--- src/rtl/wb_regfile.sv ---
// Write-back register file: 32 x 32-bit array with a hardwired-zero entry 0,
// two registered read ports with same-edge write bypass, and a committed-write counter.
module wb_regfile #(
  parameter int unsigned DATA_W = 32,
  parameter int unsigned ADDR_W = 5,
  parameter int unsigned CNT_W  = 16
) (
  input  logic              clk,
  input  logic              rst,
  input  logic [DATA_W-1:0] wb_data,
  input  logic [ADDR_W-1:0] wb_sel,
  input  logic              wb_en,
  input  logic [ADDR_W-1:0] rd_sel_a,
  input  logic [ADDR_W-1:0] rd_sel_b,
  output logic [DATA_W-1:0] rd_data_a,
  output logic [DATA_W-1:0] rd_data_b,
  output logic [CNT_W-1:0]  wb_count
);

  localparam int unsigned DEPTH = 1 << ADDR_W;

  logic [DATA_W-1:0] regs_q [DEPTH];
  logic [DATA_W-1:0] regs_d [DEPTH];
  logic [DATA_W-1:0] rd_data_a_q, rd_data_a_d;
  logic [DATA_W-1:0] rd_data_b_q, rd_data_b_d;
  logic [CNT_W-1:0]  wb_count_q, wb_count_d;
  logic              wb_commit;

  // Next-state: the read ports sample the post-write array, which gives the bypass for free.
  always_comb begin
    regs_d      = regs_q;
    wb_commit   = wb_en && (wb_sel != '0);
    if (wb_commit) begin
      regs_d[wb_sel] = wb_data;
    end
    regs_d[0]   = '0;
    rd_data_a_d = (rd_sel_a == '0) ? '0 : regs_d[rd_sel_a];
    rd_data_b_d = (rd_sel_b == '0) ? '0 : regs_d[rd_sel_b];
    wb_count_d  = wb_count_q + CNT_W'(wb_commit);
  end

  always_ff @(posedge clk or negedge rst) begin
    if (!rst) begin
      for (int i = 0; i < int'(DEPTH); i++) begin
        regs_q[i] <= '0;
      end
      rd_data_a_q <= '0;
      rd_data_b_q <= '0;
      wb_count_q  <= '0;
    end else begin
      regs_q      <= regs_d;
      rd_data_a_q <= rd_data_a_d;
      rd_data_b_q <= rd_data_b_d;
      wb_count_q  <= wb_count_d;
    end
  end

  assign rd_data_a = rd_data_a_q;
  assign rd_data_b = rd_data_b_q;
  assign wb_count  = wb_count_q;

endmodule

--- config.mk ---
export PLATFORM = ihp-sg13g2
export DESIGN_NAME = wb_regfile
export DESIGN_NICKNAME = d
export VERILOG_FILES = /design/src/rtl/wb_regfile.sv
export SDC_FILE = /design/constraint.sdc
export NUM_CORES = 2
export LEC_CHECK = 0
export BUFFER_PORTS_ARGS = -buffer_cell sg13g2_buf_2
export CAP_MARGIN = 15
export CORE_MARGIN = 35
export CORE_UTILIZATION = 67
export DETAILED_ROUTE_END_ITERATION = 8
export PLACE_DENSITY = 0.95
export SETUP_SLACK_MARGIN = 0.5
export SLEW_MARGIN = 30
export SYNTH_ARGS = -nofsm -noshare
export SYNTH_HDL_FRONTEND = slang
export SYNTH_SLANG_ARGS = --single-unit
--- constraint.sdc ---
create_clock -name clk -period 3.85 [get_ports clk]
set_input_delay 0.5775 -clock clk [delete_from_list [all_inputs] [get_ports clk]]
set_output_delay 0.5775 -clock clk [all_outputs]
set_load 0.02 [all_outputs]
--- ihp-sg13g2_excerpts/config.mk ---
# Excerpt of ihp-sg13g2/config.mk
# The design's config.mk overrides what is set with ?=.
export DONT_USE_CELLS += \
sg13g2_lgcp_1 \
sg13g2_sighold \
sg13g2_slgcp_1 \
sg13g2_dfrbp_2
export CORE_MARGIN ?= 17.5
export PLACE_DENSITY ?= 0.65
export MIN_ROUTING_LAYER    ?= Metal2
export MAX_ROUTING_LAYER    ?= Metal5
--- ihp-sg13g2_excerpts/tech.lef ---
# Excerpt of ihp-sg13g2/lef/sg13g2_tech.lef
LAYER Metal1
  TYPE ROUTING ;
  DIRECTION HORIZONTAL ;
  PITCH 0.42 ;
  WIDTH 0.16 ;
END Metal1
LAYER Metal2
  TYPE ROUTING ;
  DIRECTION VERTICAL ;
  PITCH 0.48 ;
  WIDTH 0.20 ;
END Metal2
LAYER Metal3
  TYPE ROUTING ;
  DIRECTION HORIZONTAL ;
  PITCH 0.42 ;
  WIDTH 0.20 ;
END Metal3
LAYER Metal4
  TYPE ROUTING ;
  DIRECTION VERTICAL ;
  PITCH 0.48 ;
  WIDTH 0.20 ;
END Metal4
LAYER Metal5
  TYPE ROUTING ;
  DIRECTION HORIZONTAL ;
  PITCH 0.42 ;
  WIDTH 0.20 ;
END Metal5
# Excerpt of ihp-sg13g2/lef/sg13g2_stdcell.lef
SITE CoreSite
  CLASS CORE ;
  SIZE 0.48 BY 3.78 ;
END CoreSite
--- ihp-sg13g2_excerpts/setRC.tcl ---
# Excerpt of ihp-sg13g2/setRC.tcl
# Resistance in kohm and capacitance in pF, per um of wire. Final timing uses extracted values instead.
set_layer_rc -layer Metal2 -resistance 2.53519E-03 -capacitance 1.69121E-04
set_layer_rc -layer Metal3 -resistance 1.54329E-03 -capacitance 1.82832E-04
set_layer_rc -layer Metal4 -resistance 6.31424E-04 -capacitance 1.66454E-04
set_layer_rc -layer Metal5 -resistance 6.84051E-04 -capacitance 8.57431E-05
set_wire_rc -signal -resistance 2.07259E-03 -capacitance 1.73072E-04
set_wire_rc -clock -resistance 2.48603E-03 -capacitance 1.44812E-04
--- ihp-sg13g2_excerpts/cells.lib ---
/* Parts of the Liberty data used for synthesis and timing (excerpt, values as in the source). It
   holds, for a selection of cell families, the type with the most total area after synthesis. Some
   cells of the worst setup path after synthesis are included. Delay tables are given for some arcs
   of that path. The other tables are samples, cut to their first index points. Other cells,
   attributes and tables are omitted. */
/* ihp-sg13g2/lib/sg13g2_stdcell_typ_1p20V_25C.lib */
library (sg13g2_stdcell_typ_1p20V_25C) {
  delay_model : table_lookup;
  capacitive_load_unit (1,pf);
  leakage_power_unit : "1pW";
  time_unit : "1ns";
  voltage_unit : "1V";
  nom_temperature : 25;
  nom_voltage : 1.2;
  operating_conditions (sg13g2_stdcell_typ_1p20V_25C) {
    process : 1;
    temperature : 25;
    voltage : 1.2;
  }
  lu_table_template (TIMING_DELAY_7x7ds1) {
    variable_1 : input_net_transition;
    variable_2 : total_output_net_capacitance;
  }
  power_lut_template (passive_POWER_7x1ds1) {
    variable_1 : input_transition_time;
  }
  cell (sg13g2_a21oi_2) {
    area : 14.5152;
    pin (Y) {
      direction : "output";
      function : "!((A1*A2)+B1)";
      max_capacitance : 0.6;
      timing () {
        related_pin : "A1";
        timing_sense : negative_unate;
        timing_type : combinational;
        cell_rise (TIMING_DELAY_7x7ds1) {
          index_1 ("0.0186, 0.0966, 0.174, 0.3294, 0.6408, 1.263, 2.5074");
          index_2 ("0.001, 0.0468, 0.078, 0.1296, 0.216, 0.36, 0.6");
          values ( \
            "0.0426892, 0.17852, 0.269002, 0.418546, 0.668609, 1.08553, 1.78121", \
            "0.0672979, 0.210893, 0.301835, 0.45173, 0.702437, 1.11971, 1.81559", \
            "0.0802396, 0.238021, 0.330107, 0.480263, 0.7311, 1.14825, 1.84389", \
            "0.0951889, 0.285704, 0.384, 0.537452, 0.789222, 1.20678, 1.90207", \
            "0.110399, 0.361723, 0.476112, 0.64425, 0.905577, 1.32634, 2.02224", \
            "0.124845, 0.46811, 0.612654, 0.813549, 1.10723, 1.55231, 2.25791", \
            "0.1438, 0.608124, 0.804323, 1.06648, 1.4228, 1.93615, 2.69882" \
          );
        }
      }
    }
    pin (A1) {
      direction : "input";
      capacitance : 0.00581304;
    }
    pin (A2) {
      direction : "input";
      capacitance : 0.00608028;
    }
    pin (B1) {
      direction : "input";
      capacitance : 0.00564011;
    }
  }
  cell (sg13g2_a22oi_1) {
    area : 10.8486;
    cell_leakage_power : 138.865;
    pin (Y) {
      direction : "output";
      function : "!((A1*A2)+(B1*B2))";
      max_capacitance : 0.3;
    }
    pin (A1) {
      direction : "input";
      capacitance : 0.00310361;
    }
    pin (A2) {
      direction : "input";
      capacitance : 0.00309569;
    }
    pin (B1) {
      direction : "input";
      capacitance : 0.00303787;
    }
    pin (B2) {
      direction : "input";
      capacitance : 0.00301539;
    }
  }
  cell (sg13g2_and4_1) {
    area : 14.5152;
    pin (X) {
      direction : "output";
      function : "(A*B*C*D)";
      max_capacitance : 0.3;
      timing () {
        related_pin : "D";
        timing_sense : positive_unate;
        timing_type : combinational;
        cell_rise (TIMING_DELAY_7x7ds1) {
          index_1 ("0.0186, 0.0966, 0.174, 0.3294, 0.6408, 1.263, 2.5074");
          index_2 ("0.001, 0.0234, 0.039, 0.0648, 0.108, 0.18, 0.3");
          values ( \
            "0.139669, 0.222515, 0.268042, 0.340424, 0.460277, 0.659686, 0.992166", \
            "0.167619, 0.250848, 0.296248, 0.368772, 0.488779, 0.688332, 1.02136", \
            "0.188147, 0.272422, 0.317811, 0.390374, 0.51056, 0.710065, 1.04319", \
            "0.219707, 0.306693, 0.352879, 0.425586, 0.545731, 0.74549, 1.07782", \
            "0.266848, 0.358678, 0.406037, 0.478739, 0.599117, 0.799065, 1.13135", \
            "0.328531, 0.433812, 0.482444, 0.556144, 0.67682, 0.876498, 1.209", \
            "0.406744, 0.535035, 0.590055, 0.667628, 0.790693, 0.991839, 1.32368" \
          );
        }
      }
    }
    pin (A) {
      direction : "input";
      capacitance : 0.00236977;
    }
    pin (B) {
      direction : "input";
      capacitance : 0.00249579;
    }
    pin (C) {
      direction : "input";
      capacitance : 0.00249119;
    }
    pin (D) {
      direction : "input";
      capacitance : 0.00249915;
    }
  }
  cell (sg13g2_buf_8) {
    area : 23.5872;
    pin (X) {
      direction : "output";
      function : "A";
      max_capacitance : 2.4;
      timing () {
        related_pin : "A";
        timing_sense : positive_unate;
        timing_type : combinational;
        cell_fall (TIMING_DELAY_7x7ds1) {
          index_1 ("0.0186, 0.0966, 0.174, 0.3294, 0.6408, 1.263, 2.5074");
          index_2 ("0.001, 0.1872, 0.312, 0.5184, 0.864, 1.44, 2.4");
          values ( \
            "0.0630408, 0.128584, 0.164302, 0.222447, 0.319423, 0.480942, 0.749679", \
            "0.100198, 0.166951, 0.202729, 0.260967, 0.357986, 0.519298, 0.787991", \
            "0.124937, 0.193854, 0.229647, 0.287936, 0.384826, 0.546217, 0.814808", \
            "0.160674, 0.234479, 0.270332, 0.328381, 0.425315, 0.58644, 0.855168", \
            "0.209615, 0.292884, 0.329405, 0.386781, 0.483137, 0.643491, 0.912004", \
            "0.270826, 0.368124, 0.405768, 0.465241, 0.5607, 0.720198, 0.98756", \
            "0.347584, 0.465706, 0.509064, 0.569767, 0.666411, 0.82741, 1.09411" \
          );
        }
      }
    }
    pin (A) {
      direction : "input";
      capacitance : 0.00856578;
    }
  }
  cell (sg13g2_dfrbpq_1) {
    area : 48.9888;
    cell_leakage_power : 510.516;
    pin (Q) {
      direction : "output";
      function : "IQ";
      max_capacitance : 0.3;
    }
    pin (CLK) {
      direction : "input";
      capacitance : 0.00276968;
      internal_power () {
        rise_power (passive_POWER_7x1ds1) {
          index_1 ("0.0186, 0.0966, 0.174");
          values ( \
            "0.0110468, 0.0106605, 0.0106869" \
          );
        }
      }
    }
    pin (D) {
      direction : "input";
      capacitance : 0.00141962;
    }
    pin (RESET_B) {
      direction : "input";
      capacitance : 0.00508666;
    }
    ff (IQ,IQN) {
      clear : "RESET_B'";
      clocked_on : "CLK";
      next_state : "D";
    }
  }
  cell (sg13g2_mux2_1) {
    area : 18.144;
    cell_leakage_power : 246.339;
    pin (X) {
      direction : "output";
      function : "(!S*A0)+(S*A1)";
      max_capacitance : 0.3;
    }
    pin (A0) {
      direction : "input";
      capacitance : 0.00278055;
    }
    pin (A1) {
      direction : "input";
      capacitance : 0.00288461;
    }
    pin (S) {
      direction : "input";
      capacitance : 0.00505031;
    }
  }
  cell (sg13g2_nor2_1) {
    area : 7.2576;
    cell_leakage_power : 82.9235;
    pin (Y) {
      direction : "output";
      function : "!(A+B)";
      max_capacitance : 0.3;
    }
    pin (A) {
      direction : "input";
      capacitance : 0.00304068;
    }
    pin (B) {
      direction : "input";
      capacitance : 0.00291906;
    }
  }
  cell (sg13g2_o21ai_1) {
    area : 9.072;
    cell_leakage_power : 126.64;
    pin (Y) {
      direction : "output";
      function : "!((A1+A2)*B1)";
      max_capacitance : 0.3;
    }
    pin (A1) {
      direction : "input";
      capacitance : 0.00337155;
    }
    pin (A2) {
      direction : "input";
      capacitance : 0.0033406;
    }
    pin (B1) {
      direction : "input";
      capacitance : 0.00320963;
    }
  }
}
# The excerpt's cells in the synthesized netlist

Cells by type:

| library cell                  | number | area of all instances (um2) |
|---|---|---|
| dfrbpq_1                      | 1072   | 52516.0 |
| mux2_1                        | 971    | 17617.8 |
| a22oi_1                       | 317    | 3439.0 |
| o21ai_1                       | 355    | 3220.6 |
| nor2_1                        | 437    | 3171.6 |
| buf_8                         | 86     | 2028.5 |
| and4_1                        | 10     | 145.2 |
| a21oi_2                       | 1      | 14.5 |
| types not in the excerpt (34) | 2070   | 23521.9 |
| total                         | 5319   | 105675.0 |

# Worst setup path after synthesis, arc by arc

No wires, ideal clock.

Path type: in2reg
Arrival at the input port: 0.5775 ns

Arc by arc:

| library cell | pins    | edge in and out | input slew (ns) | fanout | load capacitance (pF) | arc delay (ns) | output arrival (ns) |
|---|---|---|---|---|---|---|---|
| buf_8        | A to X  | rise to rise    | 0.0000          | 8      | 0.0244                | 0.0560         | 0.6335 |
| nor2_1       | A to Y  | rise to fall    | 0.0248          | 1      | 0.0084                | 0.0448         | 0.6783 |
| buf_8        | A to X  | fall to fall    | 0.0375          | 7      | 0.0231                | 0.0799         | 0.7582 |
| a21oi_2      | A1 to Y | fall to rise    | 0.0249          | 4      | 0.0140                | 0.0833         | 0.8415 |
| and4_1       | D to X  | rise to rise    | 0.0879          | 1      | 0.0087                | 0.1931         | 1.0346 |
| buf_8        | A to X  | rise to rise    | 0.0619          | 6      | 0.0196                | 0.0842         | 1.1188 |
| and4_1       | C to X  | rise to rise    | 0.0253          | 2      | 0.0078                | 0.1633         | 1.2821 |
| and4_2       | D to X  | rise to rise    | 0.0573          | 2      | 0.0078                | 0.1970         | 1.4790 |
| and2_2       | B to X  | rise to rise    | 0.0529          | 1      | 0.0087                | 0.1143         | 1.5934 |
| buf_8        | A to X  | rise to rise    | 0.0402          | 4      | 0.0145                | 0.0716         | 1.6650 |
| nand4_1      | D to Y  | rise to fall    | 0.0219          | 1      | 0.0051                | 0.1164         | 1.7814 |
| xnor2_1      | B to Y  | fall to fall    | 0.1053          | 1      | 0.0014                | 0.1081         | 1.8895 |

Data arrival time: 1.8895 ns
Data required time: 3.7257 ns
Path slack: 1.8362 ns

==> results.md <==
* CTS clk-pin slew, worst paths at 0.02 ns
* PwrDens at 301 nW/um2
* Post-layout net count at 6017
* Worst-skew pair later-pin latency at 0.46 ns
* Sequential fraction of the synthesis area at 49.7%
* Fin util at 73.8%
* Die area at 218000 um2
* Hpwl dp at 251000 um
* DRT iter0 DRCs at 13800
* Max-fanout violation count at 1
* Yosys warns at 1
* Min-delay src: wb_count[15]
* Vias/cell at 10.6
* Total GRT Usage at 21.7%
* Initial antenna violation count at 2
* CTS Buf Count at 183
* DIE HEIGHT at 467 um
* Core area at 156000 um2
* Max Fclk at 294 MHz
* Initial core utilization at 67.7%
* RSZ-0062 raised after global routing: no
* Register area at 52500 um2
* Mapped Cells at 5319
* Hold EP: wb_count[15]
* Syn Nets at 5369
* Die W at 467 um
* Final Slew Violations at 0
* Hold Buf Count CTS at 0
* Placed Cells incl. Taps at 5782
* Min setup slack post-route at 0.451 ns
* R2r worst-path depth at 8
* Vias at 63600
* Overall Power at 34.7 mW
* Fin. Hold Viols at 0
* Critical Path Fanout Max at 8
* Number of port buffers at 129
* # clock sinks at 1072
* Status: finished, violations left
* Violated checks: DRC, fanout limit
* Most frequent cells in the layout: dfrbpq_1 (1072), mux2_1 (971), buf_1 (863), nor2_1 (437), o21ai_1 (355)
* WS Path Type: primary input to register
* CTS Buffer Depth at 4
* Minimum clock period at 3.40 ns
* Syn-to-layout area delta at 8.93%
* FILL cells at 4841
* H-tree depth at 5
* Ports at 130
* Leak pwr at 3730 nW
* Routed wire length at 409000 um
* Seq cells post-synth at 1072
* Critical Path Start Type: primary input
* First-pass GRT wire length at 522000 um
* CP endpoint kind: register
* Setup TNS at 0 ns
* Top FF cell, synth: dfrbpq_1
* Grt ovf at 0
* Fin cells at 5972
* Initial DRT Pass Iterations at 9
* Worst-margin pin slew at 1.07 ns
* Gpl congestion at 0.683
* Hold Crit Class: register to register
* Tcrit/Tclk final at 88.3%
* Worst vdd rail ir drop at 8150 uV
* Tapcell Cnt at 0
* Synth unique cells at 42
* Final hold slack at 0.277 ns
* Worst r2r src: wb_count[0]
* Post-place instance area at 107000 um2
* Hold path depth at 1
* Share of cells above drive strength 1 at 7.32%
* Routed WL per cell at 68.4 um
* Worst rel slew slack at 57.2%
* Worst reg2reg endpoint: wb_count[15]
* FP Rows at 104
* Most common cell after layout, fill and taps aside: dfrbpq_1
* CTS tree: built
* Finished layout cell area at 115000 um2
* Worst Skew at 0.0336 ns
* Vias in the first global route at 54900
* CP Data Arrival Time at 3.70 ns
* Max-cap viol count at 0
* CTS Root Cell: buf_16
* DRT antenna net count at 0
* Multi-input gate area at 45400 um2
* Largest net degree at the start of global routing at 17
* Residual DRC at 233
* R2R Setup Slk at 2.02 ns
* Final setup fails at 0
* Post-Place Worst Slack at 0.548 ns
* Post-Syn Area at 106000 um2
* Post-CTS setup buffer count at 0
* Post-CTS resize count at 0
* Syn avg cell area at 19.9 um2
* Critical Path RT at 4.15 ns
layer usage:
metal	global-route usage [%]	up-vias	wire, um
Metal5	2.27	-	25400
Metal4	13.2	3108	111000
Metal3	29.2	10700	140000
Metal2	44.6	28300	132000
Metal1	-	21500	-
power by group:
part | internal, mW | switching [mW]
registers | 17.8 | 0.757
clock network | 7.15 | 3.85
logic | 1.86 | 3.27
worst max-delay path by stage:
stage,start,endpoint,slack (ns)
6_report,wb_en,rd_data_b[19],0.45
5_1_grt,wb_en,rd_data_b[2],0.67
4_1_cts,wb_en,rd_data_b[19],0.81
3_5_place_dp,wb_en,rd_data_b[2],0.55
3_3_place_gp,rd_sel_b[0],rd_data_b[21],0.68
2_1_floorplan,wb_sel[3],wb_count[15],1.84
cell type report:
type                    count  area share, %
diodes                      1        0.00473
clock buffers             189           7.45
inverters                  65          0.312
multi-input cells        3574           39.4
flip-flops and latches   1072           45.6
repair buffers           1071           7.22
flip-flops by register name, indices dropped and copies added, names as in the netlist:
name	count
rd_data_a	32
rd_data_b	32
regs_q	992
wb_count	16
worst max-delay path, cell delays in order:
cell     delay, ns
buf_2         0.09
buf_1         0.21
nor2b_2       0.26
buf_1         0.24
nand3_1       0.60
buf_2         0.30
buf_1         0.17
mux2_1        0.21
mux2_1        0.15
nand2_1       0.06
nand3_1       0.11
nor4_1        0.49
a22oi_1       0.20
synthesized netlist by cell type (86+ instances only):
cell | number | area share, %
nand2b_1 | 99 | 0.85
a21oi_1 | 208 | 1.8
dfrbpq_1 | 1072 | 50
mux4_1 | 108 | 3.9
buf_8 | 86 | 1.9
nor3_1 | 99 | 0.85
mux2_1 | 971 | 17
nor4_1 | 103 | 1.1
buf_1 | 234 | 1.6
o21ai_1 | 355 | 3.0
nand2_1 | 337 | 2.3
buf_4 | 91 | 1.2
a221oi_1 | 132 | 1.8
a22oi_1 | 317 | 3.3
nor2_1 | 437 | 3.0
buf_2 | 180 | 1.5
nand3_1 | 101 | 0.87
kinds of logic (layout without fill, tap and decap cells):
family | Yosys count | after routing | synth area share, %
buffers and inverters | 673 | 1325 | 7.39
multiplexers | 1087 | 1087 | 20.7
XOR/XNOR | 19 | 19 | 0.261
AO/OA/AOI/OAI | 1052 | 1052 | 10.4
other | 0 | 1 | 0
flip-flops | 1072 | 1072 | 49.7
AND/OR/NAND/NOR | 1416 | 1416 | 11.6
Power figures use the tool's default switching activity.
